This run uses the IHP SG13G2 PDK with a modified .lib file. The gates' delay, capacitance and power values were changed, so the results differ from those of the original IHP SG13G2. The other PDK files (.lef, .gds, wire RC) are unchanged.

`config.mk`:
```
export PLATFORM = ihp-sg13g2
export DESIGN_NAME = unidade_controle
export DESIGN_NICKNAME = d
export VERILOG_FILES = /design/src/rtl/unidade_controle.sv
export SDC_FILE = /design/constraint.sdc
export NUM_CORES = 1
export LEC_CHECK = 0
export ABC_CLOCK_PERIOD_IN_PS = 2500
export BUFFER_PORTS_ARGS = -buffer_cell sg13g2_buf_2
export CAP_MARGIN = 40
export CORE_MARGIN = 20
export CORE_UTILIZATION = 40
export DETAILED_ROUTE_END_ITERATION = 6
export LIB_FILES = /design/modified/sg13g2_stdcell_typ_1p20V_25C.lib
export PLACE_DENSITY = 0.67
export SETUP_SLACK_MARGIN = 0.1
export SLEW_MARGIN = 20
export SYNTH_ARGS = -nofsm -noshare
export SYNTH_HDL_FRONTEND = slang
export SYNTH_SLANG_ARGS = --single-unit
```
`constraint.sdc`:
```
create_clock -name clock -period 2.5 [get_ports clock]
set_input_delay 0 -clock clock [delete_from_list [all_inputs] [get_ports clock]]
set_output_delay 0 -clock clock [all_outputs]
set_load 0.005 [all_outputs]
```
`src/rtl/unidade_controle.sv`:
```
// unidade_controle: multicycle control unit and bus front-end for the
// 8-register processor (mv, mvi, add, sub over timesteps T0-T3).
// Optional build macro OP_AND_EN turns opcode 100 into "and Rx,Ry";
// without it opcode 100 is treated as illegal and no AND logic exists.
module unidade_controle #(
  parameter int DATA_W = 16
) (
  input  logic                  clock,
  input  logic                  resetn,
  input  logic                  run,
  input  logic [DATA_W-1:0]     din,
  input  logic [8*DATA_W-1:0]   regs_flat,
  output logic [DATA_W-1:0]     buswire,
  output logic [7:0]            r_wren,
  output logic                  done,
  output logic                  busy
);

  typedef enum logic [1:0] {T0, T1, T2, T3} state_t;

  localparam logic [2:0] OP_MV  = 3'b000;
  localparam logic [2:0] OP_MVI = 3'b001;
  localparam logic [2:0] OP_ADD = 3'b010;
  localparam logic [2:0] OP_SUB = 3'b011;
`ifdef OP_AND_EN
  localparam logic [2:0] OP_AND = 3'b100;
`endif

  state_t            state;
  logic [2:0]        ir_op;
  logic [2:0]        ir_x;
  logic [2:0]        ir_y;
  logic [DATA_W-1:0] a_q;
  logic [DATA_W-1:0] g_q;
  logic [DATA_W-1:0] alu_res;
  logic [DATA_W-1:0] regs [8];
  logic [1:0]        rst_sync;
  logic              rst_n;

  logic [2:0] din_op;
  logic [2:0] din_x;

  assign din_op = din[DATA_W-1 -: 3];
  assign din_x  = din[DATA_W-4 -: 3];

  // Instructions that go through A and G and take T1..T3
  function automatic logic is_long(input logic [2:0] op);
`ifdef OP_AND_EN
    return (op == OP_ADD) || (op == OP_SUB) || (op == OP_AND);
`else
    return (op == OP_ADD) || (op == OP_SUB);
`endif
  endfunction

  // Single-cycle instructions that write a register in T1
  function automatic logic is_move(input logic [2:0] op);
    return (op == OP_MV) || (op == OP_MVI);
  endfunction

  function automatic logic [7:0] one_hot(input logic [2:0] idx);
    return 8'(1) << idx;
  endfunction

  // Reset asserts immediately but is released only after two clock edges
  always_ff @(posedge clock or negedge resetn) begin
    if (!resetn) begin
      rst_sync <= 2'b00;
    end else begin
      rst_sync <= {rst_sync[0], 1'b1};
    end
  end

  assign rst_n = rst_sync[1];

  // Split the flat register readback into an indexable array
  always_comb begin
    for (int i = 0; i < 8; i++) begin
      regs[i] = regs_flat[i*DATA_W +: DATA_W];
    end
  end

  // Bus source select: decoded from the settled state and IR only
  always_comb begin
    buswire = '0;
    case (state)
      T0: buswire = '0;
      T1: begin
        if (ir_op == OP_MV) begin
          buswire = regs[ir_y];
        end else if (ir_op == OP_MVI) begin
          buswire = din;
        end else if (is_long(ir_op)) begin
          buswire = regs[ir_x];
        end
      end
      T2: buswire = regs[ir_y];
      T3: buswire = g_q;
    endcase
  end

  // Arithmetic unit feeding G; carries and borrows fall off the top
  always_comb begin
    alu_res = '0;
    case (ir_op)
      OP_ADD:  alu_res = a_q + buswire;
      OP_SUB:  alu_res = a_q - buswire;
`ifdef OP_AND_EN
      OP_AND:  alu_res = a_q & buswire;
`endif
      default: alu_res = '0;
    endcase
  end

  // Timestep sequencer with registered write-enables, done and busy
  always_ff @(posedge clock or negedge rst_n) begin
    if (!rst_n) begin
      state  <= T0;
      ir_op  <= '0;
      ir_x   <= '0;
      ir_y   <= '0;
      a_q    <= '0;
      g_q    <= '0;
      r_wren <= '0;
      done   <= 1'b0;
      busy   <= 1'b0;
    end else begin
      case (state)
        T0: begin
          if (run) begin
            ir_op <= din_op;
            ir_x  <= din_x;
            ir_y  <= din[DATA_W-7 -: 3];
            state <= T1;
            busy  <= 1'b1;
            if (is_long(din_op)) begin
              r_wren <= '0;
              done   <= 1'b0;
            end else begin
              r_wren <= is_move(din_op) ? one_hot(din_x) : 8'h00;
              done   <= 1'b1;
            end
          end else begin
            r_wren <= '0;
            done   <= 1'b0;
            busy   <= 1'b0;
          end
        end
        T1: begin
          r_wren <= '0;
          done   <= 1'b0;
          if (is_long(ir_op)) begin
            a_q   <= buswire;
            state <= T2;
          end else begin
            state <= T0;
            busy  <= 1'b0;
          end
        end
        T2: begin
          g_q    <= alu_res;
          state  <= T3;
          r_wren <= one_hot(ir_x);
          done   <= 1'b1;
        end
        T3: begin
          state  <= T0;
          r_wren <= '0;
          done   <= 1'b0;
          busy   <= 1'b0;
        end
      endcase
    end
  end

endmodule

```
`ihp-sg13g2_excerpts/config.mk`:
```
# Excerpt of ihp-sg13g2/config.mk
# The design's config.mk overrides what is set with ?=.
export DONT_USE_CELLS += \
sg13g2_lgcp_1 \
sg13g2_sighold \
sg13g2_slgcp_1 \
sg13g2_dfrbp_2
export MIN_ROUTING_LAYER    ?= Metal2
export MAX_ROUTING_LAYER    ?= Metal5
```
`ihp-sg13g2_excerpts/tech.lef`:
```
# Excerpt of ihp-sg13g2/lef/sg13g2_tech.lef
LAYER Metal2
  TYPE ROUTING ;
  DIRECTION VERTICAL ;
  PITCH 0.48 ;
  WIDTH 0.20 ;
END Metal2
LAYER Metal3
  TYPE ROUTING ;
  DIRECTION HORIZONTAL ;
  PITCH 0.42 ;
  WIDTH 0.20 ;
END Metal3
LAYER Metal4
  TYPE ROUTING ;
  DIRECTION VERTICAL ;
  PITCH 0.48 ;
  WIDTH 0.20 ;
END Metal4
LAYER Metal5
  TYPE ROUTING ;
  DIRECTION HORIZONTAL ;
  PITCH 0.42 ;
  WIDTH 0.20 ;
END Metal5
# Excerpt of ihp-sg13g2/lef/sg13g2_stdcell.lef
SITE CoreSite
  CLASS CORE ;
  SIZE 0.48 BY 3.78 ;
END CoreSite
```
`ihp-sg13g2_excerpts/setRC.tcl`:
```
# Excerpt of ihp-sg13g2/setRC.tcl
# Resistance in kohm and capacitance in pF, per um of wire. Final timing uses extracted values instead.
set_layer_rc -layer Metal2 -resistance 2.53519E-03 -capacitance 1.69121E-04
set_layer_rc -layer Metal3 -resistance 1.54329E-03 -capacitance 1.82832E-04
set_layer_rc -layer Metal4 -resistance 6.31424E-04 -capacitance 1.66454E-04
set_layer_rc -layer Metal5 -resistance 6.84051E-04 -capacitance 8.57431E-05
set_wire_rc -signal -resistance 2.07259E-03 -capacitance 1.73072E-04
set_wire_rc -clock -resistance 2.48603E-03 -capacitance 1.44812E-04
```
`ihp-sg13g2_excerpts/modified/cells.lib`:
```
/* Modified .lib (not the original IHP SG13G2 values) */
/* An excerpt, not the whole library; the values are the modified ones that the flow read. Cells:
   for some kinds of gate, the type with the most total area after synthesis of the first run. Some
   cells of the worst setup path after synthesis of the first run are included. Delay tables are
   given for some arcs of that path, cut to the rows and columns near its slews and loads. Where
   several tables fit an arc's edges, the slowest sets its delay; tables that set no delay on this
   path are left out. Further tables are examples, with their first few index points only.
   Everything else is left out. */
/* /design/modified/sg13g2_stdcell_typ_1p20V_25C.lib (modified) */
library (sg13g2_stdcell_typ_1p20V_25C) {
  delay_model : table_lookup;
  capacitive_load_unit (1,pf);
  leakage_power_unit : "1pW";
  time_unit : "1ns";
  voltage_unit : "1V";
  nom_voltage : 1.2;
  power_lut_template (POWER_7x7ds1) {
    variable_1 : input_transition_time;
    variable_2 : total_output_net_capacitance;
  }
  lu_table_template (TIMING_DELAY_7x7ds1) {
    variable_1 : input_net_transition;
    variable_2 : total_output_net_capacitance;
  }
  power_lut_template (passive_POWER_7x1ds1) {
    variable_1 : input_transition_time;
  }
  cell (sg13g2_a21oi_1) {
    area : 9.072;
    cell_leakage_power : 196.9;
    pin (Y) {
      direction : "output";
      function : "!((A1*A2)+B1)";
      max_capacitance : 0.3;
    }
    pin (A1) {
      direction : "input";
      capacitance : 0.00334545;
    }
    pin (A2) {
      direction : "input";
      capacitance : 0.00338493;
    }
    pin (B1) {
      direction : "input";
      capacitance : 0.0031949;
    }
  }
  cell (sg13g2_a221oi_1) {
    area : 14.5152;
    pin (Y) {
      direction : "output";
      function : "!((A1*A2)+(B1*B2)+C1)";
      max_capacitance : 0.3;
      timing () {
        related_pin : "A2";
        timing_sense : negative_unate;
        timing_type : combinational;
        when : "(A1 * B1 * !B2 * !C1)";
        cell_rise (TIMING_DELAY_7x7ds1) {
          index_1 ("0.0186, 0.0966, 0.174");
          index_2 ("0.001, 0.0234, 0.039");
          values ( \
            "0.0865933, 0.232344, 0.332522", \
            "0.108688, 0.255356, 0.355685", \
            "0.123698, 0.272452, 0.372941" \
          );
        }
      }
    }
    pin (A1) {
      direction : "input";
      capacitance : 0.00329287;
    }
    pin (A2) {
      direction : "input";
      capacitance : 0.00333274;
    }
    pin (B1) {
      direction : "input";
      capacitance : 0.00324623;
    }
    pin (B2) {
      direction : "input";
      capacitance : 0.00335285;
    }
    pin (C1) {
      direction : "input";
      capacitance : 0.00317005;
    }
  }
  cell (sg13g2_and2_1) {
    area : 9.072;
    cell_leakage_power : 238.065;
    pin (X) {
      direction : "output";
      function : "(A*B)";
      max_capacitance : 0.3;
    }
    pin (A) {
      direction : "input";
      capacitance : 0.00216118;
    }
    pin (B) {
      direction : "input";
      capacitance : 0.0021557;
    }
  }
  cell (sg13g2_and4_2) {
    area : 16.3296;
    pin (X) {
      direction : "output";
      function : "(A*B*C*D)";
      max_capacitance : 0.6;
      timing () {
        related_pin : "D";
        timing_sense : positive_unate;
        timing_type : combinational;
        cell_fall (TIMING_DELAY_7x7ds1) {
          index_1 ("0.0186, 0.0966");
          index_2 ("0.001, 0.0468");
          values ( \
            "0.0501386, 0.0891389", \
            "0.0740989, 0.113358" \
          );
        }
      }
    }
    pin (A) {
      direction : "input";
      capacitance : 0.00201762;
    }
    pin (B) {
      direction : "input";
      capacitance : 0.00211869;
    }
    pin (C) {
      direction : "input";
      capacitance : 0.00211683;
    }
    pin (D) {
      direction : "input";
      capacitance : 0.00212254;
    }
  }
  cell (sg13g2_buf_1) {
    area : 7.2576;
    cell_leakage_power : 233.872;
    pin (X) {
      direction : "output";
      function : "A";
      max_capacitance : 0.3;
    }
    pin (A) {
      direction : "input";
      capacitance : 0.00221812;
    }
  }
  cell (sg13g2_buf_16) {
    area : 45.36;
    pin (X) {
      direction : "output";
      function : "A";
      max_capacitance : 4.8;
      timing () {
        related_pin : "A";
        timing_sense : positive_unate;
        timing_type : combinational;
        cell_fall (TIMING_DELAY_7x7ds1) {
          index_1 ("0.0186, 0.0966, 0.174");
          index_2 ("0.001, 0.3744");
          values ( \
            "0.0555482, 0.114013", \
            "0.0881382, 0.147741", \
            "0.109776, 0.171177" \
          );
        }
      }
    }
    pin (A) {
      direction : "input";
      capacitance : 0.0167089;
    }
  }
  cell (sg13g2_dfrbpq_1) {
    area : 48.9888;
    cell_leakage_power : 1097.61;
    pin (Q) {
      direction : "output";
      function : "IQ";
      max_capacitance : 0.3;
      timing () {
        related_pin : "CLK";
        timing_sense : non_unate;
        timing_type : rising_edge;
        cell_fall (TIMING_DELAY_7x7ds1) {
          index_1 ("0.0186, 0.0966");
          index_2 ("0.001, 0.0234");
          values ( \
            "0.0817711, 0.110833", \
            "0.101704, 0.130832" \
          );
        }
      }
    }
    pin (CLK) {
      direction : "input";
      capacitance : 0.0026035;
      internal_power () {
        rise_power (passive_POWER_7x1ds1) {
          index_1 ("0.0186, 0.0966");
          values ( \
            "0.00618621, 0.00596988" \
          );
        }
      }
    }
    pin (D) {
      direction : "input";
      capacitance : 0.00133444;
    }
    pin (RESET_B) {
      direction : "input";
      capacitance : 0.00478146;
    }
    ff (IQ,IQN) {
      clear : "RESET_B'";
      clocked_on : "CLK";
      next_state : "D";
    }
  }
  cell (sg13g2_inv_1) {
    area : 5.4432;
    cell_leakage_power : 84.4243;
    pin (Y) {
      direction : "output";
      function : "!(A)";
      max_capacitance : 0.3;
      timing () {
        related_pin : "A";
        timing_sense : negative_unate;
        timing_type : combinational;
        cell_fall (TIMING_DELAY_7x7ds1) {
          index_1 ("0.0186, 0.0966, 0.174");
          index_2 ("0.001, 0.0234");
          values ( \
            "0.0194861, 0.0707052", \
            "0.0388905, 0.115493", \
            "0.0493987, 0.148857" \
          );
        }
      }
    }
    pin (A) {
      direction : "input";
      capacitance : 0.00298215;
    }
  }
  cell (sg13g2_mux4_1) {
    area : 38.1024;
    cell_leakage_power : 860.204;
    pin (X) {
      direction : "output";
      function : "(A0*(!S0*!S1))+(A1*(S0*!S1))+(A2*(!S0*S1))+(A3*(S0*S1))";
      max_capacitance : 0.3;
      timing () {
        related_pin : "S0";
        timing_sense : negative_unate;
        timing_type : combinational;
        when : "(A2 * !A3 * S1)";
        cell_rise (TIMING_DELAY_7x7ds1) {
          index_1 ("0.0186, 0.0966, 0.174");
          index_2 ("0.001, 0.0234");
          values ( \
            "0.172263, 0.251274", \
            "0.208818, 0.288148", \
            "0.233472, 0.312398" \
          );
        }
      }
      internal_power () {
        related_pin : "S1";
        rise_power (POWER_7x7ds1) {
          index_1 ("0.0186, 0.0966, 0.174");
          index_2 ("0.001, 0.0234");
          values ( \
            "0.00483371, 0.00502819", \
            "0.00502442, 0.00525998", \
            "0.00520118, 0.00537935" \
          );
        }
      }
    }
    pin (A0) {
      direction : "input";
      capacitance : 0.0021981;
    }
    pin (A1) {
      direction : "input";
      capacitance : 0.00218019;
    }
    pin (A2) {
      direction : "input";
      capacitance : 0.00219703;
    }
    pin (A3) {
      direction : "input";
      capacitance : 0.00224582;
    }
    pin (S0) {
      direction : "input";
      capacitance : 0.00651654;
    }
    pin (S1) {
      direction : "input";
      capacitance : 0.00396426;
    }
  }
  cell (sg13g2_nand2_1) {
    area : 7.2576;
    cell_leakage_power : 131.618;
    pin (Y) {
      direction : "output";
      function : "!(A*B)";
      max_capacitance : 0.3;
    }
    pin (A) {
      direction : "input";
      capacitance : 0.00225103;
    }
    pin (B) {
      direction : "input";
      capacitance : 0.00232293;
    }
  }
  cell (sg13g2_nand2_2) {
    area : 10.8864;
    pin (Y) {
      direction : "output";
      function : "!(A*B)";
      max_capacitance : 0.6;
      timing () {
        related_pin : "A";
        timing_sense : negative_unate;
        timing_type : combinational;
        cell_fall (TIMING_DELAY_7x7ds1) {
          index_1 ("0.174, 0.3294");
          index_2 ("0.001, 0.0468, 0.078");
          values ( \
            "0.041717, 0.142032, 0.191322", \
            "0.0526715, 0.181068, 0.238688" \
          );
        }
      }
    }
    pin (A) {
      direction : "input";
      capacitance : 0.00436146;
    }
    pin (B) {
      direction : "input";
      capacitance : 0.00445624;
    }
  }
  cell (sg13g2_nor2_1) {
    area : 7.2576;
    cell_leakage_power : 107.801;
    pin (Y) {
      direction : "output";
      function : "!(A+B)";
      max_capacitance : 0.3;
      timing () {
        related_pin : "A";
        timing_sense : negative_unate;
        timing_type : combinational;
        cell_rise (TIMING_DELAY_7x7ds1) {
          index_1 ("0.0186, 0.0966, 0.174");
          index_2 ("0.001, 0.0234, 0.039");
          values ( \
            "0.0251687, 0.10375, 0.157618", \
            "0.0393664, 0.122424, 0.176473", \
            "0.0470808, 0.138718, 0.193456" \
          );
        }
      }
    }
    pin (A) {
      direction : "input";
      capacitance : 0.00270621;
    }
    pin (B) {
      direction : "input";
      capacitance : 0.00259796;
    }
  }
  cell (sg13g2_o21ai_1) {
    area : 9.072;
    cell_leakage_power : 244.415;
    pin (Y) {
      direction : "output";
      function : "!((A1+A2)*B1)";
      max_capacitance : 0.3;
      timing () {
        related_pin : "B1";
        timing_sense : negative_unate;
        timing_type : combinational;
        when : "(!A1 * A2)";
        cell_rise (TIMING_DELAY_7x7ds1) {
          index_1 ("0.0186, 0.0966");
          index_2 ("0.001, 0.0234");
          values ( \
            "0.0201827, 0.0799745", \
            "0.0384938, 0.113387" \
          );
        }
      }
      internal_power () {
        related_pin : "B1";
        rise_power (POWER_7x7ds1) {
          index_1 ("0.0186, 0.0966, 0.174");
          index_2 ("0.001, 0.0234");
          values ( \
            "0.00155353, 0.00202463", \
            "0.00141284, 0.00180812", \
            "0.00154886, 0.00167542" \
          );
        }
      }
    }
    pin (A1) {
      direction : "input";
      capacitance : 0.00337155;
    }
    pin (A2) {
      direction : "input";
      capacitance : 0.0033406;
    }
    pin (B1) {
      direction : "input";
      capacitance : 0.00320963;
    }
  }
  cell (sg13g2_or2_1) {
    area : 9.072;
    cell_leakage_power : 290.684;
    pin (X) {
      direction : "output";
      function : "(A+B)";
      max_capacitance : 0.3;
      timing () {
        related_pin : "A";
        timing_sense : positive_unate;
        timing_type : combinational;
        cell_rise (TIMING_DELAY_7x7ds1) {
          index_1 ("0.0186, 0.0966");
          index_2 ("0.001, 0.0234, 0.039");
          values ( \
            "0.03382, 0.0734046, 0.0994644", \
            "0.0561182, 0.0960168, 0.122108" \
          );
        }
      }
    }
    pin (A) {
      direction : "input";
      capacitance : 0.00249344;
    }
    pin (B) {
      direction : "input";
      capacitance : 0.00232009;
    }
  }
  cell (sg13g2_tiehi) {
    area : 7.2576;
    cell_leakage_power : 99.8737;
    pin (L_HI) {
      direction : "output";
      function : "1";
    }
  }
  cell (sg13g2_xnor2_1) {
    area : 14.5152;
    cell_leakage_power : 329.156;
    pin (Y) {
      direction : "output";
      function : "!(A^B)";
      max_capacitance : 0.3;
      timing () {
        related_pin : "A";
        timing_sense : positive_unate;
        timing_type : combinational;
        when : "B";
        cell_fall (TIMING_DELAY_7x7ds1) {
          index_1 ("0.0186, 0.0966, 0.174");
          index_2 ("0.001, 0.0234");
          values ( \
            "0.0370204, 0.087334", \
            "0.0555017, 0.105921", \
            "0.0676905, 0.118358" \
          );
        }
      }
    }
    pin (A) {
      direction : "input";
      capacitance : 0.00601532;
    }
    pin (B) {
      direction : "input";
      capacitance : 0.00544449;
    }
  }
}
```
# results with the modified .lib
## Cells and area after synthesis of the first run, for the excerpt's cell types

Instances and area:

| cell | count | total area (µm²) |
|---|---|---|
| dfrbpq_1 | 55 | 2,694.4 |
| mux4_1 | 54 | 2,057.5 |
| o21ai_1 | 66 | 598.8 |
| nand2_1 | 77 | 558.8 |
| xnor2_1 | 24 | 348.4 |
| a21oi_1 | 33 | 299.4 |
| buf_1 | 40 | 290.3 |
| nor2_1 | 28 | 203.2 |
| and2_1 | 19 | 172.4 |
| buf_16 | 3 | 136.1 |
| inv_1 | 24 | 130.6 |
| a221oi_1 | 8 | 116.1 |
| or2_1 | 6 | 54.4 |
| and4_2 | 1 | 16.3 |
| nand2_2 | 1 | 10.9 |
| tiehi | 1 | 7.3 |
| other types (22) | 197 | 2,648.4 |
| all cells | 637 | 10,343.3 |

## Slew, load and delay along the worst setup path after synthesis of the first run

Ideal clock, no wire load.

| launch | value |
|---|---|
| path type | register to register |
| clock arrival at the launching flip-flop | 0.0000 ns |

Arcs:

| cell | pins | edge in and out | input slew (ns) | fanout | output load (pF) | arc delay (ns) | output arrival (ns) |
|---|---|---|---|---|---|---|---|
| dfrbpq_1 | CLK->Q | rise->fall | 0.0000 | 1 | 0.0164 | 0.0970 | 0.0970 |
| buf_16 | A->X | fall->fall | 0.0311 | 4 | 0.0408 | 0.0670 | 0.1640 |
| buf_16 | A->X | fall->fall | 0.0211 | 10 | 0.0396 | 0.0626 | 0.2267 |
| mux4_1 | S0->X | fall->rise | 0.0206 | 1 | 0.0030 | 0.1804 | 0.4071 |
| inv_1 | A->Y | rise->fall | 0.0348 | 1 | 0.0033 | 0.0293 | 0.4364 |
| a221oi_1 | A2->Y | fall->rise | 0.0196 | 1 | 0.0030 | 0.0998 | 0.5362 |
| a21o_1 | B1->X | rise->rise | 0.0791 | 4 | 0.0127 | 0.0836 | 0.6198 |
| a21oi_1 | A2->Y | rise->fall | 0.0478 | 3 | 0.0094 | 0.0664 | 0.6862 |
| a221oi_1 | B2->Y | fall->rise | 0.0552 | 3 | 0.0141 | 0.1739 | 0.8602 |
| nand2_2 | A->Y | rise->fall | 0.1778 | 2 | 0.0065 | 0.0540 | 0.9142 |
| a22oi_1 | B1->Y | fall->rise | 0.0400 | 2 | 0.0096 | 0.0851 | 0.9994 |
| o21ai_1 | A2->Y | rise->fall | 0.0884 | 3 | 0.0088 | 0.0745 | 1.0738 |
| a22oi_1 | B1->Y | fall->rise | 0.0550 | 3 | 0.0071 | 0.0788 | 1.1526 |
| nand4_1 | C->Y | rise->fall | 0.0751 | 1 | 0.0021 | 0.0734 | 1.2261 |
| and4_2 | D->X | fall->fall | 0.0460 | 3 | 0.0084 | 0.0649 | 1.2910 |
| o21ai_1 | B1->Y | fall->rise | 0.0184 | 1 | 0.0024 | 0.0239 | 1.3149 |
| nand4_1 | B->Y | rise->fall | 0.0467 | 3 | 0.0125 | 0.1192 | 1.4341 |
| o21ai_1 | A1->Y | fall->rise | 0.1188 | 2 | 0.0094 | 0.1245 | 1.5586 |
| a21oi_1 | A1->Y | rise->fall | 0.1030 | 1 | 0.0060 | 0.0689 | 1.6276 |
| xnor2_1 | A->Y | fall->fall | 0.0497 | 1 | 0.0032 | 0.0492 | 1.6768 |
| o21ai_1 | A2->Y | fall->rise | 0.0222 | 1 | 0.0013 | 0.0478 | 1.7246 |

| end of the path | value |
|---|---|
| arrival | 1.7246 ns |
| data required time | 2.4346 ns |
| slack | 0.7100 ns |

# results with the modified .lib
==> results summary, run 1 <==
The first global-routing pass estimated 39.9 mm of wire. The fraction of final layout cells with drive strength greater than 1 is 23.7%. The total global routing track utilization is 8.78%. The initial antenna violation count came out at 0. The port buffer count came out at 172. The H-tree depth came out at 3. After clock tree synthesis, the clock-pin slew on the worst setup and hold paths is 30 ps.

The worst clock skew came out at 2.35 ps. The design area came out at 11,900 um^2. The cell count after synthesis came out at 637. STA classifies the critical path endpoint as a flip-flop.

The number of buffers created by CTS came out at 9. Leaving out fill and tap cells, the most frequent cell in the layout is buf_2. The total placed instance area is 11,600 um^2.

Headroom to the max-slew limit came out at 88.2%. In this run the worst hold path is classified as input port to flip-flop. Traced cell by cell, the critical path runs through buf_1 -> mux2_1 -> mux4_1 -> and2_1 -> nor3_2 -> inv_1 -> nor2_1 -> nand3_1 -> and3_1 -> nor3_1 -> nor3_1 -> a21oi_1 -> nand4_1 -> and4_2 -> o21ai_1 -> nand4_1 -> o21ai_1 -> a21oi_1 -> xnor2_1 -> o21ai_1.

The effective utilization at floorplan came out at 41.6%. The hold violation total from the final report came out at 0. The congestion estimate from routability-driven global placement came to 0.614. The diode insertion count for antenna repair came out at 0. The cell sitting at the root of the clock tree is a buf_8. The insertion delay to the later sink of the worst-skew pair came out at 150 ps.

The count of synthesis-stage warnings from yosys is 1. The slowest stage cell on the critical path is mux4_1. After synthesis, the mean cell area works out to 16.2 um^2. The die is 201 um tall. The critical path's largest stage delay is 200 ps. The max-slew violation count is 0. At the worst endpoint, the required time is 2590 ps.

The detail-routed via count per cell came out at 6.69. The type of the setup path with the least slack is flip-flop to flip-flop. For the finished layout, the period the worst path requires is 2200 ps. The routed design uses 12.6 mm of Metal3 wire. The horizontal die dimension came out at 201 um.

The total wire length is 26.5 mm. The worst setup path is launched from a flip-flop. The count of state elements after synthesis came out at 55. The initialized floorplan defines 41 standard-cell rows.

Sequential cells were found to cover 26.0% of the synthesized design area. The via count of the first global-routing pass is 5,761. The number of well taps is 0. For this design, the sink count on the clock tree is 55. The post-route DRC violation count came out at 0. The highest achievable clock rate came out at 455 MHz. The sum of routed wire segments on Metal2 came out at 13.0 mm. The data arrival at the endpoint of the critical path came out at 2280 ps.

The count of nets left with antenna violations once routing finished came out at 0. Leaving out fill and tap cells, the most frequent cells in the layout are buf_2, nand2_1, o21ai_1. The maximum root-to-sink buffer count came out at 2. For the final routed database, the setup TNS stands at 0 ps. Summing every instance area after synthesis gives 10,300 um^2.

The total die area is 40,300 um^2. TritonCTS built the clock tree. After the first detailed-routing iteration, the DRC count stood at 287. Dividing the detail-routed wire length by the instance count gives 32.5 um. After detailed routing, the Metal4 layer carries 898 um of wire.

The area of the core region came out at 24,800 um^2. In this run the register-to-register setup slack is 300 ps. The final critical path takes up 87.9% of the cycle. Max-cap violations in this run came to 0. The layout has 1,506 filler cells.

The routed layout has 5,460 vias. The post-synth net total is 784. The total of endpoints with negative setup slack in the final report is 0. The remaining global-route overflow is 0. At the end of the flow, the number of nets in the layout was 964.

For the pin with the worst max-slew slack, the measured transition is 296 ps. Counting stages on the worst path, the most repeated cell is o21ai_1. The largest driver fanout on the critical path came out at 8.

The detailed-router iteration count before antenna repair came out at 4. The post-DP HPWL is 22.6 mm. The pin count of the biggest net entering global routing came out at 9. Setup repair after global routing left no endpoint under its margin.

The flow ran to the end, and the final reports show no timing, DRC or antenna violations. The number of cells upsized or downsized after cts is 0. The count of cell types in the netlist is 38. Relative to the synthesized area, the layout overhead comes to 14.9%. The number of max-fanout violations in the final report came out at 0. The number of primary I/O pins is 173.
-- synthesized netlist by cell type --
cell type,instances,area share [%]
mux2_1,55,9.6
nor2_1,28,2.0
nand4_1,11,1.2
inv_1,24,1.3
buf_8,6,1.4
and4_1,3,0.42
tiehi,1,0.070
a22oi_1,17,1.8
xnor2_1,24,3.4
and3_1,5,0.61
inv_2,1,0.070
mux4_1,54,20
buf_2,8,0.70
nor3_2,3,0.47
nor2b_1,8,0.70
nand3b_1,5,0.61
nand2b_1,16,1.4
o21ai_1,66,5.8
or3_1,3,0.37
or2_1,6,0.53
buf_16,3,1.3
nor2b_2,1,0.12
a21oi_1,33,2.9
and2_1,19,1.7
and4_2,1,0.16
xor2_1,11,1.5
nor3_1,14,1.2
buf_1,40,2.8
buf_4,5,0.70
nand3_1,10,0.88
nand2_2,1,0.11
a221oi_1,8,1.1
nand2_1,77,5.4
nor4_1,3,0.32
dfrbpq_1,55,26
or4_1,2,0.28
nor2_2,1,0.11
a21o_1,9,1.1
-- path summary, 6_finish.rpt --
check | startpoint | to | depth (start not counted)
min in group asynchronous | rst_sync[1] | a_q[14] | 0
min reg2reg | rst_sync[0] | rst_sync[1] | 0
min | din[10] | r_wren[3] | 3
max | ir_x[0] | g_q[13] | 20
max reg2reg | ir_x[0] | g_q[13] | 20
max in group asynchronous | rst_sync[1] | a_q[5] | 3
-- worst max-delay path: cells and delay by family, from the launching register on --
family,cells,cell delay (ps)
buffers and inverters,2,300
xor gates and xnor gates,1,50
muxes,2,390
DFF,1,130
and+or+nand+nor,10,860
AOI/OAI and AO/OA,5,410
-- kinds of logic (layout without fill, tap and decap cells) --
logic type | after synthesis | count (layout) | synth area share [%]
AOI/OAI and AO/OA | 133 | 133 | 12.7
xor gates and xnor gates | 35 | 35 | 4.91
buffers and inverters | 87 | 266 | 8.23
DFF | 55 | 55 | 26.0
muxes | 109 | 109 | 29.5
other | 1 | 1 | 0.0702
and+or+nand+nor | 217 | 217 | 18.5
-- per-stage QoR --
stage / worst slack [ps] / hold slack (ps) / util, % / cells
floorplan: 710 / 51.4 / - / 637
global placement: 365 / 97.1 / 46.7 / 802
detailed placement: 334 / 97.3 / 46.7 / 802
CTS: 333 / 1.69 / 47.8 / 815
global route: 111 / 9.97 / 47.8 / 816
finish: 302 / 19.4 / 47.8 / 816
-- area by class of cell --
class | instances | area, um^2 | share of cell area [%]
inverter | 25 | 138 | 1.16
multi-input combinational | 494 | 6790 | 57.2
timing repair buffer | 231 | 2030 | 17.1
tie | 1 | 7.26 | 0.0611
sequential | 55 | 2690 | 22.7
clock buffer | 10 | 221 | 1.86
-- state kept, by name, indices dropped and copies added (netlist names) --
| name | flops |
|---|---|
| rst_sync | 2 |
| g_q | 16 |
| ir_x | 3 |
| busy | 1 |
| ir_y | 3 |
| r_wren | 8 |
| done | 1 |
| a_q | 16 |
| state | 2 |
| ir_op | 3 |
-- per-layer routing --
metal	GRT usage, %	part of all wire (%)
Metal4	0.233	3.4
Metal2	20.4	49
Metal5	0	0.12
Metal3	15.0	47
-- timing repair --
item,in CTS,in global routing
hold buffers,3,1
hold endpoints to repair,4,1
setup buffers,0,0
Power of run 1 is left out: the tool's default activity adds up to more than one toggle a clock period on the data nets, which glitch-free logic cannot reach.
==> inputs of run 2 (changes only) <==
--- a/config.mk
+++ b/config.mk
@@ -8,11 +8,13 @@
 export ABC_CLOCK_PERIOD_IN_PS = 2500
 export BUFFER_PORTS_ARGS = -buffer_cell sg13g2_buf_2
 export CAP_MARGIN = 40
+export CELL_PAD_IN_SITES_DETAIL_PLACEMENT = 1
+export CELL_PAD_IN_SITES_GLOBAL_PLACEMENT = 1
 export CORE_MARGIN = 20
 export CORE_UTILIZATION = 40
 export DETAILED_ROUTE_END_ITERATION = 6
 export LIB_FILES = /design/modified/sg13g2_stdcell_typ_1p20V_25C.lib
-export PLACE_DENSITY = 0.67
+export PLACE_DENSITY = 0.82
 export SETUP_SLACK_MARGIN = 0.1
 export SLEW_MARGIN = 20
 export SYNTH_ARGS = -nofsm -noshare
# results with the modified .lib
==> run 2 against run 1 <==
Core utilization about the same. Highest routed layer is now Metal4. Fmax down 0.68%. Clock skew up 5.6 ps. Critical path type unchanged. Non-clock buffer count up 1.
==> results summary, run 2 (same netlist as run 1, synthesis figures left out) <==
Outcome: finished, final reports clean (unchanged). The horizontal die dimension is 201 um (unchanged). The type of the setup path with the least slack was flip-flop to flip-flop (unchanged).

The total wire length came out at 29.9 mm (was 26.5 mm). The clock input transition at the sequential cells of the worst setup and hold paths came out at 30 ps (about the same). The instance count after placement with tap cells included is 804 (was 802). The pin count of the biggest net entering global routing came out at 9 (unchanged). The number of DRC markers after the initial detailed-route iteration is 344 (was 287). The post-route DRC violation count was 0 (unchanged).

Commonest non-fill, non-tap cells in the layout: buf_2, nand2_1, o21ai_1 (unchanged). The non-filler instance count after layout came out at 817 (was 816). The final setup TNS came out at 0 ps (unchanged). The launching element type of the critical path was a flip-flop (unchanged). The data arrival at the endpoint of the critical path came to 2300 ps (was 2280 ps). The final-layout worst hold slack is 8.68 ps (was 19.4 ps). The worst slew slack as a fraction of its limit came out at 86.2% (was 88.2%). The placement row count is 41 (unchanged).

The total global routing track utilization came to 9.81% (was 8.78%). The final weighted congestion in routability-driven placement came out at 0.612 (was 0.614). The number of primary I/O pins is 173 (unchanged). The area added between synthesis and finish is 14.9% (about the same).

The post-DP HPWL is 25.6 mm (was 22.6 mm). The H-tree depth is 3 (unchanged). The number of maximum-capacitance violations is 0 (unchanged). The effective utilization at floorplan is 41.6% (unchanged).

The largest driver fanout on the critical path came out at 7 (was 8). The max-slew violation count came out at 0 (unchanged). The residual antenna-violating net count after detailed routing came out at 0 (unchanged). The final net count is 965 (was 964). The remaining global-route overflow is 0 (unchanged).

The first-pass GRT wire length came out at 44.7 mm (was 39.9 mm). The data required time of the worst path is 2580 ps (was 2590 ps). The area of the core region is 24,800 um^2 (unchanged). The number of sinks driven by the clock tree came out at 55 (unchanged). The maximum root-to-sink buffer count is 2 (unchanged).

The smallest setup slack after layout is 287 ps (was 302 ps). The port buffer count is 172 (unchanged). The TritonCTS clock tree is built (unchanged).

The diode insertion count for antenna repair came out at 0 (unchanged). The via count came out at 5,671 (was 5,460). Unrepaired setup endpoints after global routing: false (unchanged). The highest achievable clock rate came out at 452 MHz (was 455 MHz). The class of the worst hold path is input port to flip-flop (unchanged). The time the final worst path needs with I/O delays and setup is 2210 ps (was 2200 ps).

The insertion delay to the later sink of the worst-skew pair was 160 ps (was 150 ps). The worst slack at placement came to 326 ps (was 334 ps). The hold violation total from the final report is 0 (unchanged).

The number of buffers created by CTS came out at 9 (unchanged). The initial antenna violation count is 0 (unchanged). The detailed-router iteration count before antenna repair came to 5 (was 4). The CTS root buffer is buf_8 (unchanged). The number of post-CTS setup repair buffers is 0 (unchanged). The die extent in y is 201 um (unchanged). The final period utilization was 88.5% (was 87.9%). The via count of the first global-routing pass came to 6,007 (was 5,761). The routed wire length per instance is 36.6 um (was 32.5 um).

The commonest non-fill, non-tap cell in the layout is buf_2 (unchanged). The minimum setup slack among reg-to-reg paths came to 290 ps (was 300 ps). The total of endpoints with negative setup slack in the final report came out at 0 (unchanged).

The fraction of final layout cells with drive strength greater than 1 is 23.6% (was 23.7%). The total die area came out at 40,300 um^2 (unchanged). The number of max-fanout violations in the final report came out at 0 (unchanged). The capturing element type of the critical path is a flip-flop (unchanged). The worst clock skew came out at 8.00 ps (was 2.35 ps).

The number of well taps came out at 0 (unchanged). The transition time at the pin with the least slew margin is 346 ps (was 296 ps). Largest registers in the final layout: a_q (16), g_q (16), r_wren (8) (unchanged). The detail-routed via count per cell came out at 6.94 (was 6.69).
-- run 2: routing by layer --
layer	track usage (%)	wire length [um]
Metal2	25.1	15700
Metal3	14.8	12800
Metal4	0.443	1320
Metal5	0	0
-- run 2: worst max-delay path: stages, from the launching register on --
cell	delay, ps
dfrbpq_1	120
buf_1	130
mux4_1	240
inv_1	40
a221oi_1	150
a21o_1	110
a21oi_1	90
a221oi_1	210
nand2_2	60
a22oi_1	90
o21ai_1	100
a22oi_1	100
nand4_1	80
and4_2	70
o21ai_1	30
nand4_1	170
o21ai_1	160
a21oi_1	80
xnor2_1	50
o21ai_1	50
-- run 2: path summary, 6_finish.rpt --
path / startpoint / endpoint / cells after the start
worst max-delay path: ir_x[0] / g_q[13] / 19
worst min-delay path: din[11] / ir_x[1] / 3
worst max register to register: ir_x[0] / g_q[13] / 19
worst min register to register: rst_sync[0] / rst_sync[1] / 0
max in group asynchronous: rst_sync[1] / g_q[3] / 3
min in group asynchronous: rst_sync[1] / a_q[14] / 0
-- run 2: through the flow --
step           utilization [%]  cell area, um^2
2_1_floorplan                -            10300
3_3_place_gp              46.7            11600
3_5_place_dp              46.7            11600
4_1_cts                   47.7            11900
5_1_grt                   47.8            11900
6_report                  47.8            11900
-- run 2: area by class of cell --
| class | count | area (um^2) |
|---|---|---|
| fill | 1768 | 13000 |
| multi-input combinational | 494 | 6790 |
| sequential | 55 | 2690 |
| timing repair buffer | 232 | 2030 |
| clock buffer | 10 | 221 |
| inverter | 25 | 138 |
| tie | 1 | 7.26 |
-- run 2: timing repair --
action                     in CTS  in global routing
hold buffers                    2                  1
setup endpoints to repair       0                  2
resized for setup               0                  1
hold endpoints to repair        3                  1
Power of run 2 is left out for the same reason.
==> inputs of run 3 (changes only) <==
--- a/config.mk
+++ b/config.mk
@@ -6,7 +6,7 @@
 export NUM_CORES = 1
 export LEC_CHECK = 0
 export ABC_CLOCK_PERIOD_IN_PS = 2500
-export BUFFER_PORTS_ARGS = -buffer_cell sg13g2_buf_2
+export BUFFER_PORTS_ARGS = -buffer_cell sg13g2_buf_4
 export CAP_MARGIN = 40
 export CELL_PAD_IN_SITES_DETAIL_PLACEMENT = 1
 export CELL_PAD_IN_SITES_GLOBAL_PLACEMENT = 1
# results with the modified .lib
==> run 3 against run 2 <==
Register-to-register slack hardly changed. Highest routed layer unchanged. Sequential share of layout area is 1.8 points lower. Critical endpoint is now g_q[15]. Fmax increased by 0.43%. Clock-buffer cell count unchanged. Critical path depth is 2 higher. Flip-flop and latch count unchanged.
==> results summary, run 3 (same netlist as run 1, synthesis figures left out) <==
The die extent in y was 201 um (unchanged). The horizontal die dimension came out at 201 um (unchanged). The final period utilization came out at 88.1% (was 88.5%). The post-route DRC violation count came to 0 (unchanged). The post-DP HPWL came out at 25.6 mm (about the same). The capture endpoint of the worst hold path is state[0] (was ir_x[1]). The TritonCTS clock tree is built (unchanged). The clock input transition at the sequential cells of the worst setup and hold paths is 30 ps (about the same). The total die area came out at 40,300 um^2 (unchanged). The CTS root buffer is buf_8 (unchanged). Unrepaired setup endpoints after global routing: false (unchanged).

The port buffer count came out at 172 (unchanged). The routed length on Metal3 came out at 13.2 mm (was 12.8 mm). The class of the worst hold path is input port to flip-flop (unchanged). The final net count came to 972 (was 965). The final setup TNS came out at 0 ps (unchanged).

Outcome: finished, final reports clean (unchanged). The first-pass GRT wire length is 44.6 mm (was 44.7 mm). The via count of the first global-routing pass came out at 5,998 (was 6,007). The cell count of the worst hold path is 3 (unchanged). The initial antenna violation count came to 0 (unchanged).

The total wire length was 29.9 mm (about the same). The utilization after layout is 51.9% (was 47.8%). The effective utilization at floorplan came out at 41.6% (unchanged). The total global routing track utilization came out at 9.82% (was 9.81%). The worst clock skew is 4.24 ps (was 8.00 ps). The number of primary I/O pins came to 173 (unchanged). The area of combinational cells with multiple inputs came out at 6790 um^2 (unchanged).

The largest driver fanout on the critical path came out at 8 (was 7). The number of well taps is 0 (unchanged). The type of the setup path with the least slack is flip-flop to flip-flop (unchanged). The insertion delay to the later sink of the worst-skew pair came out at 160 ps (about the same). The sequential cell area in the final layout was 2690 um^2 (unchanged). The commonest non-fill, non-tap cell in the layout was buf_4 (was buf_2). The final-layout fill cell count was 1,699 (was 1,768). The endpoint of the worst register-to-register path is g_q[15] (was g_q[13]). The pin count of the biggest net entering global routing came out at 9 (unchanged).

The routed wire length per instance is 36.3 um (was 36.6 um). The max-slew violation count was 0 (unchanged). The time the final worst path needs with I/O delays and setup is 2200 ps (was 2210 ps). The number of max-fanout violations in the final report came to 0 (unchanged). The number of cells traversed by the worst register-to-register path is 21 (was 19). The H-tree depth is 3 (unchanged). The launching element type of the critical path is a flip-flop (unchanged). The transition time at the pin with the least slew margin came to 347 ps (was 346 ps). The placement row count is 41 (unchanged). The startpoint of the lowest-slack hold path is run (was din[11]).

The highest achievable clock rate is 454 MHz (was 452 MHz). The fraction of final layout cells with drive strength greater than 1 came to 23.8% (was 23.6%). The data arrival at the endpoint of the critical path came out at 2290 ps (was 2300 ps).

The detailed-router iteration count before antenna repair came out at 7 (was 5). The hold violation total from the final report is 0 (unchanged). The area added between synthesis and finish came out at 24.8% (was 14.9%). The start point of the critical path is ir_x[0] (unchanged).

The residual antenna-violating net count after detailed routing came to 0 (unchanged). The minimum setup slack among reg-to-reg paths came out at 300 ps (was 290 ps). The number of buffers created by CTS came to 9 (unchanged). Largest registers in the final layout: a_q (16), g_q (16), r_wren (8) (unchanged). Commonest non-fill, non-tap cells in the layout: buf_4, nand2_1, o21ai_1 (was buf_2, nand2_1, o21ai_1).

The sum of routed wire segments on Metal2 came to 15.9 mm (was 15.7 mm). The final weighted congestion in routability-driven placement came out at 0.612 (about the same). The maximum root-to-sink buffer count came out at 2 (unchanged).

The via count is 5,617 (was 5,671). The number of DRC markers after the initial detailed-route iteration is 292 (was 344). The worst slew slack as a fraction of its limit came out at 86.1% (was 86.2%). The capturing element type of the critical path is a flip-flop (unchanged). The data required time of the worst path came out at 2590 ps (was 2580 ps). The beginning of the worst register-to-register path is ir_x[0] (unchanged).

The area of the core region was 24,800 um^2 (unchanged). The diode insertion count for antenna repair is 0 (unchanged). The total of endpoints with negative setup slack in the final report came out at 0 (unchanged). The detail-routed via count per cell is 6.82 (was 6.94). The wire length on Metal4 came out at 802 um (was 1.32 mm).

The number of maximum-capacitance violations is 0 (unchanged). The uppermost metal layer occupied by signal nets was Metal4 (unchanged). The remaining global-route overflow came out at 0 (unchanged).

The number of sinks driven by the clock tree came out at 55 (unchanged).
[run 3: cell count changes in the layout (fill, tap and decap cells not counted), sizes merged]
cell / delta
buf: +4
dlygate4sd3: +3
[run 3: worst max-delay path, stage by stage (launching register included)]
cell      delay (ps)
dfrbpq_1         140
buf_4            120
buf_2            130
and2_1            70
a221oi_1          60
a221oi_1         170
a21o_1           110
a21oi_1           90
a221oi_1         180
nand2_2           60
a221oi_1         190
nor3_1            50
a21oi_1          100
nand4_1           90
and4_2            80
o21ai_1           30
nand4_1          100
buf_1             90
a21oi_1           50
or4_1             80
a21o_1            50
nand4_1           70
[run 3: cell type report]
cell class | instances | share of cell area [%]
multi-input cells | 494 | 52.6
inverters | 25 | 1.07
flip-flops and latches | 55 | 20.9
clock buffers | 10 | 1.72
repair buffers | 239 | 23.7
tie cells | 1 | 0.0562
[run 3: metal layers]
layer   track usage (%)  vias up
Metal2             24.9     2700
Metal1                -     2795
Metal5                0        -
Metal3             15.3      122
Metal4           0.0665        0
[run 3: worst max-delay path by stage]
stage | end | slack, ps | cells after the start
3_3_place_gp | g_q[13] | 420 | 20
5_1_grt | g_q[14] | 140 | 18
2_1_floorplan | g_q[13] | 710 | 20
6_report | g_q[15] | 300 | 21
3_5_place_dp | g_q[13] | 270 | 20
4_1_cts | g_q[13] | 230 | 20
[run 3: repair_timing]
action,in CTS,in global routing
hold endpoints to repair,6,2
resized for setup,0,2
setup endpoints to repair,0,3
setup buffers,0,5
hold buffers,4,2
[run 3: stage by stage]
stage / std cells / worst slack (ps) / cell area, um^2 / hold WS, ps
4_1_cts: 817 / 228 / 12800 / 0.103
6_report: 824 / 296 / 12900 / 10.9
5_1_grt: 824 / 139 / 12900 / 6.94
2_1_floorplan: 637 / 710 / 10300 / 51.4
3_5_place_dp: 803 / 274 / 12500 / 97.9
3_3_place_gp: 803 / 422 / 12500 / 98.3
Power of run 3 is left out for the same reason.
